[config.mk]
export PLATFORM = asap7
export DESIGN_NAME = scope_buffer_writer
export DESIGN_NICKNAME = d
export VERILOG_FILES = /design/src/rtl/scope_buffer_writer_pkg.sv /design/src/rtl/sample_to_row.sv /design/src/rtl/scope_buffer_writer.sv
export SDC_FILE = /design/constraint.sdc
export NUM_CORES = 1
export LEC_CHECK = 0
export BUFFER_PORTS_ARGS = -buffer_cell BUFx4_ASAP7_75t_R
export CAP_MARGIN = 20
export CORE_MARGIN = 1.2
export CORE_UTILIZATION = 40
export CORNER = BC
export DETAILED_ROUTE_END_ITERATION = 10
export GPL_TIMING_DRIVEN = 0
export PLACE_DENSITY_LB_ADDON = 0.25
export SETUP_SLACK_MARGIN = 10.0
export SYNTH_ARGS = -nofsm -noshare
export SYNTH_HDL_FRONTEND = slang
export SYNTH_SLANG_ARGS = --single-unit
[constraint.sdc]
# times in ps, capacitances in fF
create_clock -name clk -period 630 [get_ports clk]
set_input_delay 189 -clock clk [delete_from_list [all_inputs] [get_ports clk]]
set_output_delay 189 -clock clk [all_outputs]
set_load 2 [all_outputs]
[src/rtl/scope_buffer_writer_pkg.sv]
`default_nettype none
// ============================================================================
// Module      : scope_buffer_writer_pkg
// Description : Shared definitions for the scope display path. Holds the
//               writer FSM state encodings and the VGA geometry constants
//               that the writer and the VGA reader must agree on.
// Revision    : 1.0 - initial release
// ============================================================================
package scope_buffer_writer_pkg;

  // Writer FSM states
  typedef enum logic [1:0] {
    ST_IDLE      = 2'd0,
    ST_ARM       = 2'd1,
    ST_CAPTURE   = 2'd2,
    ST_WAIT_SWAP = 2'd3
  } state_e;

  // VGA geometry shared with vga_module
  localparam int COLUMNS = 640;  // columns per capture
  localparam int ROWS    = 480;  // visible rows
  localparam int CENTER  = 240;  // row drawn for a zero sample

endpackage
`default_nettype wire

[src/rtl/sample_to_row.sv]
`default_nettype none
// ============================================================================
// Module      : sample_to_row
// Description : Combinational mapping of a signed sample to a screen row:
//               arithmetic right shift, subtract from the centre row, clamp
//               to 0..ROWS-1. Larger samples are drawn higher on screen.
// Ports       : i_data  - signed two's-complement sample (D_WIDTH)
//               o_row   - clamped row index (DATA_WIDTH)
// Revision    : 1.0 - initial release
// ============================================================================
module sample_to_row #(
  parameter int D_WIDTH    = 24,
  parameter int DATA_WIDTH = 9,
  parameter int ROWS       = 480,
  parameter int CENTER     = 240,
  parameter int SHIFT      = 15
) (
  input  logic [D_WIDTH-1:0]    i_data,
  output logic [DATA_WIDTH-1:0] o_row
);

  // Two guard bits keep CENTER - scaled from overflowing for any input.
  localparam int                     c_y_w       = D_WIDTH + 2;
  localparam logic signed [c_y_w-1:0] c_center   = c_y_w'(CENTER);
  localparam logic signed [c_y_w-1:0] c_row_max  = c_y_w'(ROWS - 1);

  logic signed [D_WIDTH-1:0] w_scaled;
  logic signed [c_y_w-1:0]   w_y;

  assign w_scaled = $signed(i_data) >>> SHIFT;
  assign w_y      = c_center - $signed({{2{w_scaled[D_WIDTH-1]}}, w_scaled});

  always_comb begin
    o_row = w_y[DATA_WIDTH-1:0];
    if (w_y[c_y_w-1]) begin
      o_row = '0;
    end else if (w_y > c_row_max) begin
      o_row = c_row_max[DATA_WIDTH-1:0];
    end
  end

endmodule
`default_nettype wire

[src/rtl/scope_buffer_writer.sv]
`default_nettype none
// ============================================================================
// Module      : scope_buffer_writer
// Description : Writer side of the double-buffered VGA scope memory.
//               Decimates incoming samples, waits for a rising zero crossing
//               (or a timeout), then writes one row value per column into the
//               write bank. A full bank is handed to the reader only on a
//               frame start so the display never tears.
// Ports       : clk, reset      - clock, synchronous active-high reset
//               i_data, i_dv    - sample and its 1-cycle valid strobe
//               i_enable        - capture enable level
//               i_frame_start   - 1-cycle pulse at VGA vertical sync
//               o_wr_en/bank/addr/data - RAM write port (1 clk latency)
//               o_rd_bank       - bank the VGA reader displays
//               o_busy          - high in ARM, CAPTURE or WAIT_SWAP
// Revision    : 1.0 - initial release
// ============================================================================
module scope_buffer_writer #(
  parameter int D_WIDTH      = 24,
  parameter int ADDR_WIDTH   = 10,
  parameter int DATA_WIDTH   = 9,
  parameter int COLUMNS      = scope_buffer_writer_pkg::COLUMNS,
  parameter int ROWS         = scope_buffer_writer_pkg::ROWS,
  parameter int CENTER       = scope_buffer_writer_pkg::CENTER,
  parameter int SHIFT        = 15,
  parameter int DECIM        = 4,
  parameter int TRIG_TIMEOUT = 2048
) (
  input  logic                  clk,
  input  logic                  reset,
  input  logic [D_WIDTH-1:0]    i_data,
  input  logic                  i_dv,
  input  logic                  i_enable,
  input  logic                  i_frame_start,
  output logic                  o_wr_en,
  output logic                  o_wr_bank,
  output logic [ADDR_WIDTH-1:0] o_wr_addr,
  output logic [DATA_WIDTH-1:0] o_wr_data,
  output logic                  o_rd_bank,
  output logic                  o_busy
);

  import scope_buffer_writer_pkg::*;

  localparam int c_dec_w = (DECIM > 1) ? $clog2(DECIM) : 1;
  localparam int c_tmo_w = $clog2(TRIG_TIMEOUT) + 1;

  state_e                  state_q;
  logic [c_dec_w-1:0]      dec_cnt_q;
  logic [c_tmo_w-1:0]      tmo_cnt_q;
  logic [ADDR_WIDTH-1:0]   col_q;
  logic                    prev_neg_q;
  logic                    prev_valid_q;
  logic                    wr_en_q;
  logic                    wr_bank_q;
  logic                    rd_bank_q;
  logic                    busy_q;
  logic [ADDR_WIDTH-1:0]   wr_addr_q;
  logic [DATA_WIDTH-1:0]   wr_data_q;

  logic [DATA_WIDTH-1:0]   w_row;
  logic                    w_accept;
  logic                    w_cur_neg;
  logic                    w_trigger;
  logic                    w_timeout;
  logic                    w_last_col;

  sample_to_row #(
    .D_WIDTH    (D_WIDTH),
    .DATA_WIDTH (DATA_WIDTH),
    .ROWS       (ROWS),
    .CENTER     (CENTER),
    .SHIFT      (SHIFT)
  ) u_sample_to_row (
    .i_data (i_data),
    .o_row  (w_row)
  );

  assign w_accept   = i_dv && (state_q != ST_IDLE) &&
                      (dec_cnt_q == c_dec_w'(DECIM - 1));
  assign w_cur_neg  = i_data[D_WIDTH-1];
  // Rising zero crossing needs a previous accepted sample in this arm period.
  assign w_trigger  = prev_valid_q && prev_neg_q && !w_cur_neg;
  assign w_timeout  = (tmo_cnt_q == c_tmo_w'(TRIG_TIMEOUT - 1));
  assign w_last_col = (col_q == ADDR_WIDTH'(COLUMNS - 1));

  always_ff @(posedge clk) begin
    if (reset) begin
      state_q      <= ST_IDLE;
      dec_cnt_q    <= '0;
      tmo_cnt_q    <= '0;
      col_q        <= '0;
      prev_neg_q   <= 1'b0;
      prev_valid_q <= 1'b0;
      wr_en_q      <= 1'b0;
      wr_bank_q    <= 1'b0;
      rd_bank_q    <= 1'b0;
      busy_q       <= 1'b0;
      wr_addr_q    <= '0;
      wr_data_q    <= '0;
    end else begin
      wr_en_q   <= 1'b0;
      // Write bank is always the one the reader is not showing.
      wr_bank_q <= ~rd_bank_q;

      // Decimator runs in every active state, including WAIT_SWAP, so the
      // phase is continuous into the next ARM period.
      if (state_q == ST_IDLE) begin
        dec_cnt_q <= '0;
      end else if (i_dv) begin
        dec_cnt_q <= (dec_cnt_q == c_dec_w'(DECIM - 1)) ? '0 : dec_cnt_q + 1'b1;
      end

      case (state_q)
        ST_IDLE: begin
          tmo_cnt_q    <= '0;
          prev_valid_q <= 1'b0;
          col_q        <= '0;
          if (i_enable) begin
            state_q <= ST_ARM;
            busy_q  <= 1'b1;
          end
        end

        ST_ARM: begin
          if (!i_enable) begin
            state_q <= ST_IDLE;
            busy_q  <= 1'b0;
          end else if (w_accept) begin
            prev_neg_q   <= w_cur_neg;
            prev_valid_q <= 1'b1;
            tmo_cnt_q    <= tmo_cnt_q + 1'b1;
            if (w_trigger || w_timeout) begin
              wr_en_q   <= 1'b1;
              wr_addr_q <= '0;
              wr_data_q <= w_row;
              col_q     <= ADDR_WIDTH'(1);
              state_q   <= ST_CAPTURE;
            end
          end
        end

        ST_CAPTURE: begin
          if (!i_enable) begin
            state_q <= ST_IDLE;
            busy_q  <= 1'b0;
          end else if (w_accept) begin
            wr_en_q   <= 1'b1;
            wr_addr_q <= col_q;
            wr_data_q <= w_row;
            if (w_last_col) begin
              col_q   <= '0;
              state_q <= ST_WAIT_SWAP;
            end else begin
              col_q <= col_q + 1'b1;
            end
          end
        end

        ST_WAIT_SWAP: begin
          if (i_frame_start) begin
            rd_bank_q    <= ~rd_bank_q;
            wr_bank_q    <= rd_bank_q;
            tmo_cnt_q    <= '0;
            prev_valid_q <= 1'b0;
            if (i_enable) begin
              state_q <= ST_ARM;
            end else begin
              state_q <= ST_IDLE;
              busy_q  <= 1'b0;
            end
          end
        end

        default: begin
          state_q <= ST_IDLE;
          busy_q  <= 1'b0;
        end
      endcase
    end
  end

  assign o_wr_en   = wr_en_q;
  assign o_wr_bank = wr_bank_q;
  assign o_wr_addr = wr_addr_q;
  assign o_wr_data = wr_data_q;
  assign o_rd_bank = rd_bank_q;
  assign o_busy    = busy_q;

endmodule
`default_nettype wire

# Yosys cells after proc, flatten, opt, wreduce, memory -nomap -nowiden
# Cells that the tools add are included.
[classes]
n_reduce_logical = 20
n_lt_le_gt_ge = 1
addsub = 4
div_mod_pow = 0
shifts = 0
bitwise_logic = 1
muxes = 52
eq_ne = 17
n_mul = 0
[op_table]
columns = ["op", "count"]
rows = [
  ["$mux W10", 11],
  ["$mux W9", 7],
  ["$mux W12", 3],
  ["$pmux W12 S3", 1],
  ["$pmux W10 S3", 1],
  ["$gt A26 B10 Y1 const B", 1],
  ["$pmux W10 S2", 1],
  ["$mux W2", 9],
  ["$pmux W9 S2", 1],
  ["$reduce_and A6 Y1", 3],
  ["$mux W1", 14],
  ["$ne A2 B2 Y1 const B", 7],
  ["$add A12 B1 Y12 const B", 1],
  ["$eq A12 B11 Y1 const B", 1],
  ["$ne A3 B3 Y1 const B", 4],
  ["$add A10 B1 Y10 const B", 1],
  ["$eq A10 B10 Y1 const B", 1],
  ["$sub A9 B9 Y10 const A", 1],
  ["$pmux W2 S4", 1],
  ["$eq A2 B2 Y1 const B", 3],
  ["$pmux W1 S3", 2],
  ["$reduce_bool A3 Y1", 2],
  ["$logic_and A1 B1 Y1", 4],
  ["$reduce_and A2 Y1", 2],
  ["other kinds (11)", 13],
]
[totals]
latch_bits = 0
reg_bits = 51
ram_bits = 0
n_memories = 0
in_bits = 29
output_inout_bits = 23
mem_bits_ro = 0

# Logic depth before layout (Yosys ltp)
[logic_depth]
ltp_word = 8
depth_mapped = 8
depth_no_buf = 5

# Modules after synthesis
# Synthesis repeated with hierarchy kept, for this count alone.
[unflattened]
cells_unflattened = 351
area_unflattened_um2 = 43.565
[modules_own_cells]
columns = ["mod", "cells_each", "instances", "area_each_um2"]
rows = [
  ["scope_buffer_writer", 322, 1, 40.343],
  ["sample_to_row", 29, 1, 3.222],
]

# Least setup slack after synthesis
# No wires, ideal clock.
[synth_path]
path_kind = "input to register"
from = "input i_enable"
to = "register state_q[1]"
setup_slack_ps = 281.9
cell_stages = 7
t_required_ps = 614.8
path_buffers = 2
arrival_time_ps = 332.9
cell_sequence = "INVx1 -> OR4x1 -> OR2x2 -> BUFx2 -> BUFx2 -> OR4x1 -> OAI21x1"
[synth_between]
elab_chain_cells = 2
[synth_lines]
columns = ["item", "line", "source"]
rows = [
  ["from (decl)", "scope_buffer_writer.sv:33", "input logic i_enable,"],
  ["$ne A3 B3 Y1 (no source line), or another cell as far along", "--", ""],
  ["$reduce_and A6 Y1 (no source line) / $pmux W2 S4 (equally long branches)", "--", ""],
  ["to (signal assigned)", "scope_buffer_writer.sv:89", "state_q <= ST_IDLE;"],
  ["to (signal assigned)", "scope_buffer_writer.sv:120", "state_q <= ST_ARM;"],
  ["to (signal assigned)", "scope_buffer_writer.sv:127", "state_q <= ST_IDLE;"],
  ["to (decl)", "scope_buffer_writer.sv:48", "state_e state_q;"],
]
# Several ways; a longest one is shown, not always the timed one.
# A chain may end at the register's enable or synchronous reset.

# Final worst setup path
[layout_path]
from = "input i_enable"
to = "register wr_data_q[4] (netlist: o_wr_data[4])"
[layout_between]
elab_chain_cells = 2
[layout_lines]
columns = ["item", "line", "source"]
rows = [
  ["$ne A2 B2 Y1 (no source line)", "--", ""],
  ["$reduce_and A6 Y1 (no source line) *", "--", ""],
  ["to (signal assigned)", "scope_buffer_writer.sv:136", "wr_data_q <= w_row;"],
  ["to (signal assigned)", "scope_buffer_writer.sv:150", "wr_data_q <= w_row;"],
  ["to (decl)", "scope_buffer_writer.sv:59", "logic [DATA_WIDTH-1:0] wr_data_q;"],
]
# Mark *: on every way between the ends. The rest lies on a longest branch, timed or not.

==> results.sh <==
export IMPL_status="finished clean"
export IMPL_rsz0062_at_grt="no"
export IMPL_final_area_um2=50.6
export IMPL_drive_gt1_share_pct=34.4
export IMPL_grt_max_degree=17
export IMPL_drt_initial_drc_count=79
export IMPL_end_kind="register"
export IMPL_viasPerCell=7.08
export IMPL_postCtsResizedCells=0
export IMPL_fin_skew_ps=5.94
export IMPL_synth_distinct_cells=31
export IMPL_cts_buffer_depth=2
export IMPL_worstSkewPairLatency_ps=46
export IMPL_tns_ps=0
export IMPL_ff2ff_path_depth=7
export IMPL_tightest_slew_ps=63.1
export IMPL_via_count=3358
export IMPL_post_drt_wl_per_cell_um=1.93
export IMPL_ctsHoldBuffers=0
export IMPL_syn_inst=355
export IMPL_critPathLaunchType="input pin"
export IMPL_rr_startpoint="tmo_cnt_q[1]"
export IMPL_area_delta_synth_final_pct=14.9
export IMPL_cts_tree="done"
export IMPL_ys_warn_count=1
export IMPL_htree_num_levels=2
export IMPL_grtUsageTotal_pct=6.98
export IMPL_worstPathArrival_ps=373
export IMPL_m2_length_um=395
export IMPL_m3WireLength_um=423
export IMPL_antenna_left=0
export IMPL_ys_async_sr_fraction_pct=0
export IMPL_ios=52
export IMPL_setup_violations=0
export IMPL_instances_no_fill=474
export IMPL_ys_seq_area_share_pct=33.8
export IMPL_std_cell_rows=38
export IMPL_dpl_cell_count=466
export IMPL_final_cell_mix="DFFHQNx1 (51), INVx1 (50), BUFx4 (35)"
export IMPL_cp_data_required_time_ps=662
export IMPL_antenna_cells=0
export IMPL_grt_pass1_wl_mm=1.52
export IMPL_path_clk_slew_ps=35
export IMPL_cp_max_fo=10
export IMPL_cts_setup_buffers=0
export IMPL_mostFrequentLayoutCell="DFFHQNx1"
export IMPL_drv_slew=0
export IMPL_cts_buffers_inserted=5
export IMPL_relSlewSlack_pct=80.3
export IMPL_cts_sinks=51
export IMPL_min_delay_start="tmo_cnt_q[4]"
export IMPL_drv_cap=0
export IMPL_path_class="in2reg"
export IMPL_syn_area_um2=44.0
export IMPL_pwr_density_cell_nw_per_um2=4810
export IMPL_wl_m4_um=72
export IMPL_place_area_um2=49.8
export IMPL_fin_crit_sh_pct=54.1
export IMPL_gp_congestion=0.570
export IMPL_min_path_type="reg2reg"
export IMPL_synth_top_flop_cell="DFFHQNx1"
export IMPL_whs_ps=45.8
export IMPL_holdPathStages=1
export IMPL_core_area_um2=107
export IMPL_hold_viol_final=0
export IMPL_dieArea_um2=166
export IMPL_leakage_nw=31.9
export IMPL_numPortBuffers=35
export IMPL_crit_start="i_enable"
export IMPL_synth_top_area_share_pct=33.8
export IMPL_max_freq_ghz=2.94
export IMPL_drt_pass1_iter_count=3
export IMPL_synth_area_leaders="DFFHQNx1 (34%), OA21x2 (6.7%), OR4x1 (5.3%)"
export IMPL_ir_worst_vdd_mv=1.67
export IMPL_setup_slack_ps=289
export IMPL_grt_pass1_vias=3146
export IMPL_final_util_pct=47.3
export IMPL_finalNetCount=426
export IMPL_pre_cts_ws_ps=244
export IMPL_synth_seq_cells=51
export IMPL_start_util_pct=41.2
export IMPL_design_power_total_uw=243
export IMPL_die_h_um=12.9
export IMPL_min_period_ps=341
export IMPL_synth_avg_cell_area_um2=0.124
export IMPL_dp_hpwl_um=680
export IMPL_yosys_area_top_type="DFFHQNx1"
export IMPL_root_buffer="BUFx2"
export IMPL_routed_wl_um=917
export IMPL_post_route_drc_count=0
export IMPL_die_w_um=12.9
export IMPL_grt_overflow=0
export IMPL_syn_num_nets=384
## synthesized netlist by cell type (3+ instances only)
cell      count
AND2x2        7
AND3x1       20
AND4x1       13
AO21x1       26
AO31x2        6
AOI211x1      3
AOI21x1      20
BUFx2        17
DFFHQNx1     51
INVx1        50
NAND2x1      11
NOR2x1        6
NOR3x1        3
OA211x2      13
OA21x2       29
OAI21x1       9
OR2x2         5
OR3x1        17
OR4x1        23
OR5x1         5
XNOR2x2       5
## flip-flops by register name, indices dropped and copies added (netlist names), 2 cells and up
register / cells
dec_cnt_q: 2
o_wr_data: 9
state_q: 2
tmo_cnt_q: 12
o_wr_addr: 10
col_q: 10
## layout make-up
class                      instances  area, um^2
tap                               76        2.22
buffer                            21        1.71
multi-input combinational        233        25.3
timing repair buffer              35        3.57
clock buffer                       6       0.598
inverter                          50        2.19
fill                             572        56.3
sequential                        51        14.9
clock inverter                     2       0.175
## critical path, cell delays in order
cell	delay, ps
BUFx4	17
INVx1	14
OR4x1	40
OR2x2	21
BUFx2	21
BUFx2	27
OR4x1	30
AOI21x1	10
## where the power goes
| part | total, mW | switching, mW | internal [mW] |
|---|---|---|---|
| clock network | 0.0677 | 0.0435 | 0.0243 |
| registers | 0.125 | 0.00128 | 0.123 |
| logic | 0.0508 | 0.0288 | 0.0220 |
| total | 0.243 | 0.0735 | 0.170 |
## cell families after synthesis
family                     share of synthesized area, %
AOI/OAI and AO/OA                                  29.8
adders and majority gates                         0.596
buffers and inverters                              8.84
xor gates and xnor gates                           2.55
DFF                                                33.8
and+or+nand+nor                                    24.5
## metal layers
metal / share of wire [%] / track usage (%)
M5: 2.8 / 1.85
M2: 43 / 17.1
M6: 0 / 0
M7: 0 / 0
M4: 7.9 / 1.94
M3: 46 / 13.2
## worst paths after layout
path                        to  slack (ps)
hold / removal    tmo_cnt_q[4]          46
hold reg to reg   tmo_cnt_q[4]          46
setup reg to reg  o_wr_addr[0]         371
setup / recovery  o_wr_data[4]         289
Note: power is estimated with default switching activity, not from simulation.
